--- config.mk ---
export PLATFORM = asap7
export DESIGN_NAME = hazard_ctrl
export DESIGN_NICKNAME = d
export VERILOG_FILES = /design/src/rtl/pipe_pkg.sv /design/src/rtl/hazard_perf_cnt.sv /design/src/rtl/hazard_ctrl.sv
export SDC_FILE = /design/constraint.sdc
export NUM_CORES = 1
export LEC_CHECK = 0
export ABC_AREA = 1
export BUFFER_PORTS_ARGS = -buffer_cell BUFx2_ASAP7_75t_R
export CORE_UTILIZATION = 45
export CORNER = BC
export CTS_CLUSTER_DIAMETER = 10
export CTS_CLUSTER_SIZE = 16
export DETAILED_ROUTE_END_ITERATION = 7
export GPL_ROUTABILITY_DRIVEN = 0
export PLACE_DENSITY = 0.75
export SYNTH_ARGS = -nofsm -noshare
export SYNTH_HDL_FRONTEND = slang
export SYNTH_SLANG_ARGS = --single-unit
--- constraint.sdc ---
# times in ps, capacitances in fF
create_clock -name clk -period 250 [get_ports clk]
set_input_delay 75 -clock clk [delete_from_list [all_inputs] [get_ports clk]]
set_output_delay 75 -clock clk [all_outputs]
set_load 0.5 [all_outputs]
--- src/rtl/pipe_pkg.sv ---
// Shared pipeline definitions: hazard FSM states, priority classes and ID/EX control-field indices.
package pipe_pkg;

  typedef enum logic {
    HZ_RUN      = 1'b0,
    HZ_LU_STALL = 1'b1
  } hz_state_t;

  typedef enum logic [1:0] {
    CLS_NORMAL,
    CLS_STALL,
    CLS_FLUSH,
    CLS_FREEZE
  } hz_class_t;

  localparam int         WB_REGWRITE = 1;
  localparam int         MEM_MEMREAD = 1;
  localparam int         EXE_ALUSRC  = 0;
  localparam logic [4:0] REG_ZERO    = 5'd0;

  function automatic logic src_match(input logic use_src, input logic [4:0] src,
                                     input logic [4:0] rd);
    return use_src && (src == rd);
  endfunction

endpackage

--- src/rtl/hazard_perf_cnt.sv ---
// Saturating event counter used for hazard performance statistics.
module hazard_perf_cnt #(
  parameter int W = 32
) (
  input  logic         clk,
  input  logic         rst,
  input  logic         inc,
  output logic [W-1:0] count
);

  always_ff @(posedge clk or negedge rst) begin
    if (!rst) begin
      count <= '0;
    end else if (inc && (count != '1)) begin
      count <= count + W'(1);
    end
  end

endmodule

--- src/rtl/hazard_ctrl.sv ---
// ID/EX consumer-side hazard controller: load-use stalls, branch flushes, memory-busy freezes.
// Optional performance counters are built when HAZARD_PERF_CNT_EN is defined.
module hazard_ctrl
  import pipe_pkg::*;
#(
  parameter int LU_STALL_CYCLES = 1,
  parameter int CNT_W           = 32
) (
  input  logic             clk,
  input  logic             rst,
  input  logic [4:0]       id_rs1,
  input  logic [4:0]       id_rs2,
  input  logic             id_use_rs1,
  input  logic             id_use_rs2,
  input  logic             ex_memread,
  input  logic [4:0]       ex_rd,
  input  logic             ex_branch_taken,
  input  logic             mem_busy,
  output logic             pc_write,
  output logic             ifid_write,
  output logic             ifid_flush,
  output logic             idex_write,
  output logic             idex_bubble,
  output logic             stalled
`ifdef HAZARD_PERF_CNT_EN
  ,
  output logic [CNT_W-1:0] stall_cnt,
  output logic [CNT_W-1:0] flush_cnt,
  output logic [CNT_W-1:0] freeze_cnt
`endif
);

  localparam logic [2:0] LU_LOAD = 3'(LU_STALL_CYCLES - 1);

  hz_state_t state, state_nxt;
  logic [2:0] cnt, cnt_nxt;
  hz_class_t  cls;
  logic       lu_hazard;

  assign lu_hazard = ex_memread && (ex_rd != REG_ZERO) &&
                     (src_match(id_use_rs1, id_rs1, ex_rd) ||
                      src_match(id_use_rs2, id_rs2, ex_rd));

  always_comb begin
    if (mem_busy)                                    cls = CLS_FREEZE;
    else if (ex_branch_taken)                        cls = CLS_FLUSH;
    else if ((state == HZ_LU_STALL) || lu_hazard)    cls = CLS_STALL;
    else                                             cls = CLS_NORMAL;
  end

  // NOTE: non-blocking assignments so every flop samples pre-edge values.
  always_ff @(posedge clk or negedge rst) begin
    if (!rst) begin
      state <= HZ_RUN;
      cnt   <= 3'd0;
    end else begin
      state <= state_nxt;
      cnt   <= cnt_nxt;
    end
  end

  // NOTE: defaults first so no path leaves state_nxt/cnt_nxt unassigned (no latch).
  always_comb begin
    state_nxt = state;
    cnt_nxt   = cnt;
    case (cls)
      CLS_FLUSH: begin
        state_nxt = HZ_RUN;
        cnt_nxt   = 3'd0;
      end
      CLS_STALL: begin
        if (state == HZ_LU_STALL) begin
          if (cnt == 3'd1) begin
            state_nxt = HZ_RUN;
            cnt_nxt   = 3'd0;
          end else begin
            cnt_nxt = cnt - 3'd1;
          end
        end else if (LU_STALL_CYCLES > 1) begin
          state_nxt = HZ_LU_STALL;
          cnt_nxt   = LU_LOAD;
        end
      end
      default: ;
    endcase
  end

  // Outputs are forced low for the whole time reset is asserted.
  always_comb begin
    pc_write    = 1'b0;
    ifid_write  = 1'b0;
    ifid_flush  = 1'b0;
    idex_write  = 1'b0;
    idex_bubble = 1'b0;
    if (rst) begin
      case (cls)
        CLS_FLUSH: begin
          pc_write    = 1'b1;
          ifid_write  = 1'b1;
          ifid_flush  = 1'b1;
          idex_write  = 1'b1;
          idex_bubble = 1'b1;
        end
        CLS_STALL: begin
          idex_write  = 1'b1;
          idex_bubble = 1'b1;
        end
        CLS_NORMAL: begin
          pc_write    = 1'b1;
          ifid_write  = 1'b1;
          idex_write  = 1'b1;
        end
        default: ;
      endcase
    end
  end

  assign stalled = rst && !pc_write;

`ifdef HAZARD_PERF_CNT_EN
  hazard_perf_cnt #(.W(CNT_W)) u_stall_cnt (
    .clk(clk), .rst(rst), .inc(cls == CLS_STALL), .count(stall_cnt)
  );
  hazard_perf_cnt #(.W(CNT_W)) u_flush_cnt (
    .clk(clk), .rst(rst), .inc(cls == CLS_FLUSH), .count(flush_cnt)
  );
  hazard_perf_cnt #(.W(CNT_W)) u_freeze_cnt (
    .clk(clk), .rst(rst), .inc(cls == CLS_FREEZE), .count(freeze_cnt)
  );
`else
  logic unused_cnt_w;
  assign unused_cnt_w = (CNT_W > 0);
`endif

endmodule

**Yosys cells after proc, flatten, opt, wreduce, memory -nomap -nowiden**

Cells that the tools add are included.

- Equality and inequality tests: 6
- Add/subtract/negate cells: 1
- Reduce and logical (&&, ||, !) cells: 15
- Muxes and demuxes: 17

Operators by type and width:

| operator | number |
|---|---|
| 1-bit two-way mux | 11 |
| 5-bit equality test | 2 |
| 3-bit two-way mux | 2 |
| 3-bit case mux with 2 select lines | 1 |
| 1-bit logical AND | 5 |
| 5-bit nonzero test | 1 |
| 2-bit two-way mux | 2 |
| 2-bit OR reduction | 2 |
| 3-bit by 1-bit equality test with 1-bit output, second input constant | 1 |
| 3-bit OR reduction | 1 |
| 3-bit by 1-bit subtractor with 3-bit output, second input constant | 1 |
| 2-bit by 1-bit equality test with 1-bit output, second input constant | 1 |
| 2-bit equality test, second input constant | 1 |
| 2-bit logical NOT | 1 |
| 1-bit logical OR | 2 |
| 2-bit != test, second input constant | 1 |
| 1-bit case mux with 2 select lines | 1 |
| 2-bit AND reduction | 1 |
| 2-bit nonzero test | 1 |
| 1-bit logical NOT | 1 |

- Flip-flop bits (word level): 4
- Logic and storage cells: 41

**Logic depth before layout (Yosys ltp)**

Gate-level depths: netlist of the first run.

- Depth in word-level cells: 14
- Depth in mapped cells: 7
- Depth with buffers taken out: 7

**Worst setup path after synthesis of the first run**

No wires, ideal clock.

- Path type: input -> output
- From: in id_rs1[4]
- To: out pc_write
- Arrival time: 163.6 ps
- Path buffers: 1
- Stages: 7
- Path slack: 11.4 ps
- Cells stage by stage: XNOR2x2 -> NAND2x1 -> NOR3x1 -> OAI21x1 -> NAND2x1 -> AOI21x1 -> BUFx2

- Longest elaborated chain between the ends: 12

Ends and longest elaborated chain:

| what | RTL line | source |
|---|---|---|
| from (decl) | hazard_ctrl.sv:11 | `input logic [4:0] id_rs1,` |
| 5-bit equality test (*) | pipe_pkg.sv:23 | `return use_src && (src == rd);` |
| 1-bit logical AND (*) | pipe_pkg.sv:23 |  |
| 1-bit logical OR (*) | hazard_ctrl.sv:41 | `(src_match(id_use_rs1, id_rs1, ex_rd) \|\|` |
| 1-bit logical AND (*) | hazard_ctrl.sv:40 | `assign lu_hazard = ex_memread && (ex_rd != REG_ZERO) &&` |
| 1-bit logical OR (*) | hazard_ctrl.sv:47 | `else if ((state == HZ_LU_STALL) \|\| lu_hazard) cls = CLS_STALL;` |
| 1-bit two-way mux (*) | hazard_ctrl.sv:47 |  |
| 2-bit two-way mux (*) | hazard_ctrl.sv:46 | `else if (ex_branch_taken) cls = CLS_FLUSH;` |
| 2-bit two-way mux (*) | hazard_ctrl.sv:45 | `if (mem_busy) cls = CLS_FREEZE;` |
| 2-bit equality test or 2-bit logical NOT (tied branches) | -- |  |
| 2-bit OR reduction (no line) (*) | -- |  |
| 1-bit two-way mux (*) (2 in series) | -- |  |
| to (decl) | hazard_ctrl.sv:19 | `output logic pc_write,` |

Every way passes the cells marked *; elsewhere a longest branch is shown, timed or not.

**Final worst setup path of the first run**

- From: in id_rs1[4]
- To: out stalled

- Longest elaborated chain between the ends: 14

Ends and longest elaborated chain:

| what | RTL line | source |
|---|---|---|
| 5-bit equality test (*) | pipe_pkg.sv:23 |  |
| 1-bit logical AND (*) | pipe_pkg.sv:23 |  |
| 1-bit logical OR (*) | hazard_ctrl.sv:41 |  |
| 1-bit logical AND (*) | hazard_ctrl.sv:40 |  |
| 1-bit logical OR (*) | hazard_ctrl.sv:47 |  |
| 1-bit two-way mux (*) | hazard_ctrl.sv:47 |  |
| 2-bit two-way mux (*) | hazard_ctrl.sv:46 |  |
| 2-bit two-way mux (*) | hazard_ctrl.sv:45 |  |
| 2-bit equality test or 2-bit logical NOT (tied branches) | hazard_ctrl.sv:96 | `case (cls)` |
| 2-bit OR reduction (no line) (*) | -- |  |
| 1-bit two-way mux (*) | hazard_ctrl.sv:96 |  |
| 1-bit two-way mux (*) | hazard_ctrl.sv:95 | `if (rst) begin` |
| 1-bit logical NOT (*) | hazard_ctrl.sv:118 | `assign stalled = rst && !pc_write;` |
| 1-bit logical AND (*) | hazard_ctrl.sv:118 |  |
| to (decl) | hazard_ctrl.sv:24 | `output logic stalled` |

Marked as above.

==> impl_metrics.env, run 1 <==
export IMPL_grt_pass1_wl_um=303
export IMPL_synth_seq_cells=4
export IMPL_finalSetupTns_ps=-23.4
export IMPL_io_pins=28
export IMPL_final_area_um2=14.1
export IMPL_grt_max_degree=6
export IMPL_ant_nets=0
export IMPL_synth_adder_area_share_pct=0
export IMPL_die_width_um=6.51
export IMPL_synthXorXnorAreaFrac_pct=27.8
export IMPL_reg2reg_depth=5
export IMPL_hold_start="state$_DFFE_PN0P_"
export IMPL_drt_total_wl_um=170
export IMPL_cts_buffers=3
export IMPL_insertion_delay_ps=25
export IMPL_r2r_end="cnt[2]$_DFFE_PN0P_"
export IMPL_rsz0062_at_grt="true"
export IMPL_yosys_area_share_simple_pct=31.5
export IMPL_cap_violations=0
export IMPL_path_clk_slew_ps=7
export IMPL_ys_seq_area_share_pct=16.5
export IMPL_period_share_pct=103
export IMPL_cp_buffers_inverters=2
export IMPL_cts_root_buf="BUFx2"
export IMPL_critPathMaxStageDelay_ps=16
export IMPL_fin_nets=139
export IMPL_drc_errors=0
export IMPL_status="finished with violations"
export IMPL_syn_avg_cell_area_um2=0.124
export IMPL_swShare_pct=36.0
export IMPL_cts_tree="done"
export IMPL_whs_ps=40.4
export IMPL_place_area_um2=12.7
export IMPL_finalMaxSlewViolations=0
export IMPL_holdPathEnd="state$_DFFE_PN0P_"
export IMPL_dp_hpwl_um=151
export IMPL_clock_sinks=4
export IMPL_fp_row_count=16
export IMPL_core_area_um2=19.4
export IMPL_critPathCaptureType="output port"
export IMPL_p_int_uw=76.5
export IMPL_failed_checks="negative setup slack"
export IMPL_hold_viol=0
export IMPL_tightest_slew_ps=29.7
export IMPL_skew_ps=1.52
export IMPL_critPathKind="primary input to output port"
export IMPL_cp_slowest_cell="XOR2x1"
export IMPL_hold_path_cell_count=1
export IMPL_p_leak_uw=0.00866
export IMPL_hold_class="flop to flop"
export IMPL_p_comb_share_pct=58.3
export IMPL_area_delta_synth_final_pct=53.3
export IMPL_timing_rr_start="state$_DFFE_PN0P_"
export IMPL_power_uw=119
export IMPL_die_area_um2=42.4
export IMPL_start_kind="primary input"
export IMPL_syn_cell_area_um2=9.17
export IMPL_start_util_pct=47.4
export IMPL_drt_initial_drc_count=1
export IMPL_n_fill_cell=106
export IMPL_r2r_slack_ps=118
export IMPL_p_per_area_mw_per_mm2=8490
export IMPL_dp_slack_ps=-18.1
export IMPL_grt_pass1_vias=774
export IMPL_ctsHoldBuffers=0
export IMPL_arrival_ps=182
export IMPL_cp_top_family="simple AND/OR/NAND/NOR gates"
export IMPL_die_y_um=6.51
export IMPL_dr_total_vias=704
export IMPL_switching_power_uw=42.9
export IMPL_worst_ep_required_time_ps=175
export IMPL_cp_depth=8
export IMPL_viasPerCell=4.79
export IMPL_synth_compound_area_share_pct=16.4
export IMPL_grt_remaining_overflow=0
export IMPL_setup_viol=4
export IMPL_setup_ws_ps=-7.00
export IMPL_vdd_drop_max_mv=2.90
export IMPL_path_max_fanout=2
export IMPL_drtPass1Iterations=2
export IMPL_synthDistinctLibCells=21
export IMPL_yosysWarningCount=1
export IMPL_wl_per_cell_um=1.16
export IMPL_timing_fmax_ghz=3.89
export IMPL_finalCriticalPeriod_ps=257
export IMPL_h_tree_depth=1
export IMPL_path_cells="BUFx2 -> XOR2x1 -> NOR2x1 -> NAND3x2 -> AOI21x1 -> OAI21x1 -> NOR2x2 -> BUFx3"
export IMPL_cts_buffer_depth=2
export IMPL_port_buffers=27
export IMPL_synth_comb_area_leader="simple AND/OR/NAND/NOR gates"
export IMPL_seqPwrFrac_pct=20.4
export IMPL_num_antenna_cells=0
export IMPL_power_frac_clock_pct=21.3
export IMPL_syn_inst=74
export IMPL_relSlewSlack_pct=90.7
export IMPL_drive_above_1_share_pct=45.2
export IMPL_grtUsageTotal_pct=5.71
stage by stage:
step           instances  util, %
3_3_place_gp         141     65.4
5_1_grt              147     72.6
2_1_floorplan         77        -
3_5_place_dp         141     65.4
4_1_cts              146     72.0
6_report             147     72.6
flip-flops by register name, indices dropped and copies added (netlist names):
name,flops
state,1
cnt,3
cell usage after synthesis, drive strengths merged:
cell | n | share of area (%)
XOR2 | 5 | 9.5
NAND3 | 1 | 3.2
DFFASRHQN | 4 | 17
INV | 13 | 6.5
NOR3 | 3 | 5.2
AO32 | 1 | 1.3
OAI21 | 2 | 2.5
XNOR2 | 10 | 18
AO21 | 4 | 3.8
BUF | 1 | 0.79
TIEHI | 1 | 0.48
OA21 | 1 | 1.1
AND4 | 1 | 1.1
NAND2 | 9 | 9.9
AND2 | 2 | 1.9
NOR2 | 10 | 10
AOI21 | 6 | 7.6
per-layer routing:
metal | global-route usage (%) | routed length [µm] | up-vias
M6 | 0 | 0 | 0
M7 | 0 | 0 | -
M5 | 3.59 | 12 | 0
M1 | - | - | 288
M2 | 9.77 | 53 | 375
M3 | 11.8 | 83 | 32
M4 | 2.90 | 19 | 9
worst max-delay path by stage:
stage | slack [ps] | start | endpoint
after global placement | -17 | ex_rd[0] | stalled
final | -7 | id_rs1[4] | stalled
after CTS | -11 | ex_rd[0] | stalled
after detailed placement | -18 | ex_rd[0] | stalled
after global routing | -13 | ex_rd[4] | pc_write
after floorplan | 11 | id_rs1[4] | pc_write
what timing repair did:
action                                  CTS  global route
setup buffers                             2             1
endpoints found under the setup margin    4             4
pin swaps                                15            16
gates resized for setup                  28             2
cell families after synthesis:
group                     count (synthesis)
and+or+nand+nor                          26
DFF                                       4
buffers and inverters                    14
AOI/OAI and AO/OA                        14
other                                     1
xor gates and xnor gates                 15
area by class of cell:
| cell class | instances | area, µm² | share of cell area [%] |
|---|---|---|---|
| multi-input combinational | 55 | 6.94 | 49.4 |
| timing repair buffer | 36 | 3.67 | 26.1 |
| sequential | 4 | 1.52 | 10.8 |
| tap | 32 | 0.933 | 6.64 |
| inverter | 13 | 0.598 | 4.25 |
| clock buffer | 3 | 0.219 | 1.56 |
| tie | 4 | 0.175 | 1.24 |
power by group through the flow:
stage / clock network (µW) / registers, µW / logic (µW)
final: 25.4 / 24.4 / 69.6
after global routing: 27.3 / 24.7 / 72.3
after CTS: 25.5 / 24.4 / 69.0
after detailed placement: 0 / 24.7 / 61.7
after global placement: 0 / 24.7 / 61.0
after floorplan: 0 / 24.3 / 41.3
cells in the final DEF, fill, tap and decap left out, types with 3 or more instances in the layout:
cell type    netlist  layout
BUFx3              0      17
NOR2x1             9       9
XNOR2x2            5       5
BUFx12f            0       3
NAND2x1            7       7
DFFASRHQNx1        4       4
XOR2x1             5       5
NOR3x1             3       3
BUFx2              1      15
AOI21x1            6       6
AO21x1             4       4
XNOR2x1            5       5
INVx1             12      12
TIEHIx1            1       4
(Power assumes the default switching activity.)
==> run 2, diff against run 1 <==
--- a/config.mk
+++ b/config.mk
@@ -5,15 +5,15 @@
 export SDC_FILE = /design/constraint.sdc
 export NUM_CORES = 1
 export LEC_CHECK = 0
-export ABC_AREA = 1
 export BUFFER_PORTS_ARGS = -buffer_cell BUFx2_ASAP7_75t_R
-export CORE_UTILIZATION = 45
+export CORE_AREA = 1 1 5.1 5.3
 export CORNER = BC
 export CTS_CLUSTER_DIAMETER = 10
 export CTS_CLUSTER_SIZE = 16
 export DETAILED_ROUTE_END_ITERATION = 7
+export DIE_AREA = 0 0 6.1 6.3
 export GPL_ROUTABILITY_DRIVEN = 0
-export PLACE_DENSITY = 0.75
+export PLACE_DENSITY = 0.72
 export SYNTH_ARGS = -nofsm -noshare
 export SYNTH_HDL_FRONTEND = slang
 export SYNTH_SLANG_ARGS = --single-unit
==> run 2 against run 1 <==
Net effect:
- worst setup slack got worse by 4.3 ps
- sequential power decreased by 27%
- critical path depth decreased by 2
- the flow still finishes with violations (negative setup slack)
- synthesized cell count decreased by 31%
- total power decreased by 29%
- clock power increased by 4%
- largest cell class unchanged
- cell count decreased by 21%
- design area decreased by 24%
- flip-flop and latch count unchanged
- clock skew increased by 0.093 ps
- clock-buffer cell count unchanged
- area after synthesis decreased by 29%
- largest power group unchanged
==> impl_metrics.env, run 2 <==
export IMPL_yosysWarningCount=1
export IMPL_grt_pass1_wl_um=250
export IMPL_fin_nets=110
export IMPL_yosysTopAreaCell="DFFASRHQNx1"
export IMPL_switching_power_uw=25.4
export IMPL_critPathCaptureType="output port"
export IMPL_core_area_um2=16.4
export IMPL_dp_hpwl_um=128
export IMPL_power_frac_clock_pct=31.1
export IMPL_h_tree_depth=1
export IMPL_wl_m4_um=18
export IMPL_cts_root_buf="BUFx2"
export IMPL_synth_top_area_share_pct=23.3
export IMPL_insertion_delay_ps=26
export IMPL_grtUsageTotal_pct=5.18
export IMPL_die_width_um=6.10
export IMPL_vdd_drop_max_mv=1.95
export IMPL_setup_viol=3
export IMPL_grt_pass1_vias=651
export IMPL_regArea_um2=1.52
export IMPL_syn_cell_area_um2=6.52
export IMPL_area_delta_synth_final_pct=63.1
export IMPL_clock_sinks=4
export IMPL_start_kind="primary input"
export IMPL_io_pins=28
export IMPL_path_max_fanout=3
export IMPL_hold_viol=0
export IMPL_drt_total_wl_um=149
export IMPL_layout_common_cells="16 x BUFx2, 11 x BUFx3, 8 x XNOR2x2"
export IMPL_failed_checks="negative setup slack"
export IMPL_critPathKind="primary input to output port"
export IMPL_num_antenna_cells=0
export IMPL_timing_fmax_ghz=3.83
export IMPL_drive_above_1_share_pct=59.3
export IMPL_synth_most_common_cell="XNOR2x2"
export IMPL_syn_avg_cell_area_um2=0.128
export IMPL_period_share_pct=105
export IMPL_synth_common_cells="8 x XNOR2x2, 6 x INVx1, 5 x AND2x2, 5 x AND3x1, 4 x DFFASRHQNx1"
export IMPL_path_clk_slew_ps=8
export IMPL_top_layer="M5"
export IMPL_fin_cells=116
export IMPL_hold_class="primary input to asynchronous set/reset pin"
export IMPL_grt_remaining_overflow=0
export IMPL_wl_per_cell_um=1.28
export IMPL_die_y_um=6.30
export IMPL_start_util_pct=39.7
export IMPL_dpl_cell_count=113
export IMPL_fp_row_count=15
export IMPL_seqPwrFrac_pct=21.2
export IMPL_p_per_area_mw_per_mm2=7960
export IMPL_worst_ep_required_time_ps=175
export IMPL_cts_buffers=3
export IMPL_setup_ws_ps=-11.3
export IMPL_regMostFlops="cnt"
export IMPL_cap_violations=0
export IMPL_largest_reg_flops=3
export IMPL_cts_buffer_depth=2
export IMPL_syn_inst=51
export IMPL_synth_seq_cells=4
export IMPL_skew_ps=1.62
export IMPL_reg_largest_list="cnt x3, state x1"
export IMPL_relSlewSlack_pct=87.5
export IMPL_tightest_slew_ps=40.0
export IMPL_drc_errors=0
export IMPL_n_fill_cell=91
export IMPL_status="finished with violations"
export IMPL_finalMaxSlewViolations=0
export IMPL_async_reset_ff_share_pct=100
export IMPL_die_area_um2=38.4
export IMPL_final_common_cell="BUFx2"
export IMPL_cts_tree="done"
export IMPL_rsz0062_at_grt="true"
export IMPL_fin_util_pct=64.8
export IMPL_drtPass1Iterations=2
export IMPL_synthDistinctLibCells=20
export IMPL_synthFlopType="DFFASRHQNx1"
export IMPL_route_m3_wl_um=61
export IMPL_port_buffers=27
export IMPL_p_int_uw=59.1
export IMPL_grt_max_degree=10
export IMPL_swShare_pct=30.1
export IMPL_ant_nets=0
export IMPL_ys_seq_area_share_pct=23.3
export IMPL_dp_slack_ps=-17.8
export IMPL_p_comb_share_pct=47.7
export IMPL_drt_initial_drc_count=18
export IMPL_finalCriticalPeriod_ps=261
export IMPL_arrival_ps=186
export IMPL_dr_total_vias=605
export IMPL_p_leak_uw=0.00646
export IMPL_multi_input_area_um2=4.62
export IMPL_viasPerCell=5.22
export IMPL_wl_m2_um=44
export IMPL_synth_area_leaders="DFFASRHQNx1 23%, XNOR2x2 20%, AND2x2 6.7%"
## run 2: changes by cell type in the layout (fill, tap and decap cells not counted), sizes merged, moves of 3 or more
cell and change:
AND2 +3, AND3 +5, AOI21 -5, BUF -6, INV -7, NAND2 -9
NOR2 -9, NOR3 -3, XOR2 -5
## run 2: kinds of logic after synthesis
logic type | synth area share, %
simple gates | 21.5
compound gates | 24.4
xor+xnor | 25.1
buf+inv | 5.15
flops | 23.3
other cells | 0.671
## run 2: final cells by class
type	instances	area share, %
clock buffers	3	2.06
inverters	6	2.47
multi-input cells	39	43.5
flip-flops and latches	4	14.3
well taps	30	8.23
tie cells	4	1.65
repair buffers	30	27.8
## run 2: metal layers
metal / vias to the layer above / track usage (%)
M1: 246 / -
M2: 298 / 10.3
M3: 42 / 7.81
M4: 19 / 3.10
M5: 0 / 5.01
M6: 0 / 0
M7: - / 0
## run 2: metrics by stage
stage / hold slack, ps / cell area (µm²) / TNS, ps / total power, µW
2_1_floorplan: 47.7 / 6.65 / 0 / 38.5
3_3_place_gp: 51.3 / 9.68 / -40.4 / 53.6
3_5_place_dp: 51.4 / 9.68 / -41.9 / 53.9
4_1_cts: 46.2 / 10.6 / -14.2 / 85.0
5_1_grt: 46.1 / 10.6 / -28.3 / 87.5
6_report: 46.1 / 10.6 / -14.3 / 84.6
## run 2: path summary, 6_finish.rpt
path                                         from                  to  slack (ps)  depth (start not counted)
min in group clk                state$_DFFE_PN0P_   state$_DFFE_PN0P_          51                          1
max in group asynchronous                     rst  cnt[1]$_DFFE_PN0P_         192                          1
worst max-delay path                     ex_rd[0]             stalled         -11                          6
worst max register to register  state$_DFFE_PN0P_  cnt[1]$_DFFE_PN0P_         112                          4
worst min-delay path                          rst  cnt[2]$_DFFE_PN0P_          46                          1
worst min register to register  state$_DFFE_PN0P_   state$_DFFE_PN0P_          51                          1
## run 2: power by group through the flow
| stage | sequential [µW] | combinational (µW) | clock, µW |
|---|---|---|---|
| floorplan | 17.9 | 20.6 | 0 |
| global placement | 18.2 | 35.4 | 0 |
| detailed placement | 18.2 | 35.7 | 0 |
| CTS | 17.9 | 40.5 | 26.6 |
| global route | 18.0 | 42.1 | 27.5 |
| finish | 17.9 | 40.3 | 26.3 |
## run 2: what timing repair did
| action | in CTS | in global routing |
|---|---|---|
| hold buffers | 0 | 0 |
| hold endpoints to repair | 0 | 0 |
| setup buffers | 0 | 0 |
| pin swaps | 12 | 3 |
| resized for setup | 26 | 0 |
| gates cloned | 0 | 0 |
| endpoints found under the setup margin | 4 | 4 |
## run 2: worst max-delay path, stage by stage
cell and delay (ps):
BUFx6f 10, XNOR2x2 24, AND4x1 11, AO32x2 28, AO221x2 25, BUFx3 12
==> run 3, diff against run 2 <==
==> constraint.sdc (replaced) <==
# times in ps, capacitances in fF
create_clock -name clk -period 280 [get_ports clk]
set_input_delay 84 -clock clk [delete_from_list [all_inputs] [get_ports clk]]
set_output_delay 84 -clock clk [all_outputs]
set_load 0.5 [all_outputs]
==> run 3 against run 2 <==
Net effect:
- the run now ends clean
- clock-buffer cell count stayed put
- clock power fell by 14%
- die area is the same
- combinational power is 14% lower
- sequential share of layout area up 0.40 points
- core utilization decreased by 1.8 points
- first-iteration DRC count fell by 22%
- worst setup slack better by 12 ps
- critical path type unchanged
- highest routed layer unchanged
==> impl_metrics.env, run 3 (synthesized netlist as in run 2, its figures left out) <==
export IMPL_critical_path_startpoint="id_rs2[0]"
export IMPL_grt_remaining_overflow=0
export IMPL_dr_total_vias=606
export IMPL_p_comb_share_pct=47.2
export IMPL_seqPwrFrac_pct=22.0
export IMPL_die_area_um2=38.4
export IMPL_die_width_um=6.10
export IMPL_reg2reg_depth=4
export IMPL_grtUsageTotal_pct=5.22
export IMPL_final_common_cell="BUFx2"
export IMPL_hold_class="flop to flop"
export IMPL_fin_util_pct=63.0
export IMPL_port_buffers=27
export IMPL_cts_tree="done"
export IMPL_h_tree_depth=1
export IMPL_drtPass1Iterations=4
export IMPL_start_util_pct=39.7
export IMPL_power_uw=73.2
export IMPL_dp_hpwl_um=130
export IMPL_cts_buffer_depth=2
export IMPL_num_antenna_cells=0
export IMPL_cts_buffers=3
export IMPL_drc_errors=0
export IMPL_fin_cells=114
export IMPL_period_share_pct=99.8
export IMPL_ctsHoldBuffers=0
export IMPL_n_fill_cell=102
export IMPL_layout_common_cells="20 x BUFx2, 8 x XNOR2x2, 7 x BUFx3"
export IMPL_multi_input_area_um2=4.62
export IMPL_die_y_um=6.30
export IMPL_wl_per_cell_um=1.28
export IMPL_power_frac_clock_pct=30.8
export IMPL_critPathCaptureType="output port"
export IMPL_fp_row_count=15
export IMPL_finalMaxSlewViolations=0
export IMPL_regMostFlops="cnt"
export IMPL_core_area_um2=16.4
export IMPL_p_per_area_mw_per_mm2=7080
export IMPL_path_clk_slew_ps=7
export IMPL_hold_path_cell_count=1
export IMPL_drive_above_1_share_pct=58.3
export IMPL_regArea_um2=1.52
export IMPL_fin_nets=108
export IMPL_swShare_pct=29.6
export IMPL_largest_reg_flops=3
export IMPL_timing_fmax_ghz=3.58
export IMPL_reg_largest_list="cnt x3, state x1"
export IMPL_rsz0062_at_grt="true"
export IMPL_tightest_slew_ps=39.1
export IMPL_start_kind="primary input"
export IMPL_ant_nets=0
export IMPL_clock_sinks=4
export IMPL_drt_total_wl_um=146
export IMPL_path_max_fanout=3
export IMPL_p_int_uw=51.5
export IMPL_cts_root_buf="BUFx2"
export IMPL_drt_initial_drc_count=14
export IMPL_hold_viol=0
export IMPL_insertion_delay_ps=25
export IMPL_grt_pass1_vias=660
export IMPL_relSlewSlack_pct=87.8
export IMPL_dpl_cell_count=111
export IMPL_status="complete, no violations"
export IMPL_grt_max_degree=10
export IMPL_critPathKind="primary input to output port"
export IMPL_p_leak_uw=0.00620
export IMPL_area_delta_synth_final_pct=58.6
export IMPL_skew_ps=0.922
export IMPL_worst_ep_required_time_ps=196
export IMPL_grt_pass1_wl_um=251
export IMPL_cap_violations=0
export IMPL_viasPerCell=5.32
export IMPL_arrival_ps=195
export IMPL_switching_power_uw=21.7
export IMPL_vdd_drop_max_mv=2.14
export IMPL_finalCriticalPeriod_ps=279
export IMPL_hold_start="state$_DFFE_PN0P_"
export IMPL_setup_viol=0
export IMPL_io_pins=28
export IMPL_timing_rr_start="state$_DFFE_PN0P_"
run 3: metal layers:
metal,vias up,wire [µm],global-route usage [%]
M7,-,0,0
M3,44,57,7.73
M5,0,28,6.31
M2,303,41,9.97
M4,19,18,2.41
M6,0,0,0
M1,240,-,-
run 3: power by group through the flow:
stage / clock (µW) / sequential (µW) / combinational, µW
final: 22.5 / 16.1 / 34.5
after floorplan: 0 / 16.0 / 18.4
after detailed placement: 0 / 16.2 / 31.1
after global placement: 0 / 16.2 / 30.8
after CTS: 22.8 / 16.1 / 34.0
after global routing: 23.8 / 16.2 / 36.1
run 3: per-stage QoR:
step | area, µm² | TNS [ps] | hold slack (ps) | setup slack, ps
after detailed placement | 9.51 | -5.50 | 51.3 | -5.50
after floorplan | 6.65 | 0 | 47.7 | 25.6
after global routing | 10.3 | -2.08 | 52.8 | -2.08
after CTS | 10.2 | 0 | 51.0 | -0.000180
final | 10.3 | 0 | 51.3 | 0.538
after global placement | 9.51 | -5.29 | 50.8 | -5.29
run 3: layout make-up:
| type | instances | area share (%) |
|---|---|---|
| tap | 30 | 8.46 |
| tie | 4 | 1.69 |
| inverter | 6 | 2.54 |
| clock buffer | 3 | 2.12 |
| multi-input combinational | 39 | 44.7 |
| sequential | 4 | 14.7 |
| timing repair buffer | 28 | 25.8 |
run 3: worst max-delay path: stages:
cell and delay (ps):
BUFx3 10, XNOR2x2 23, AND4x1 12, AO32x2 29, AO221x2 24, BUFx3 12
run 3: timing repair:
action | 4_1_cts | 5_1_grt
setup endpoints to repair | 1 | 1
pin swaps | 9 | 6
setup buffers | 0 | 0
resized for setup | 18 | 2
run 3: worst paths after layout:
kind | endpoint | slack (ps)
worst min register to register | state$_DFFE_PN0P_ | 51
max in group asynchronous | state$_DFFE_PN0P_ | 213
worst max register to register | cnt[1]$_DFFE_PN0P_ | 145
worst max-delay path | stalled | 0.5
min in group asynchronous | cnt[2]$_DFFE_PN0P_ | 57
worst min-delay path | state$_DFFE_PN0P_ | 51
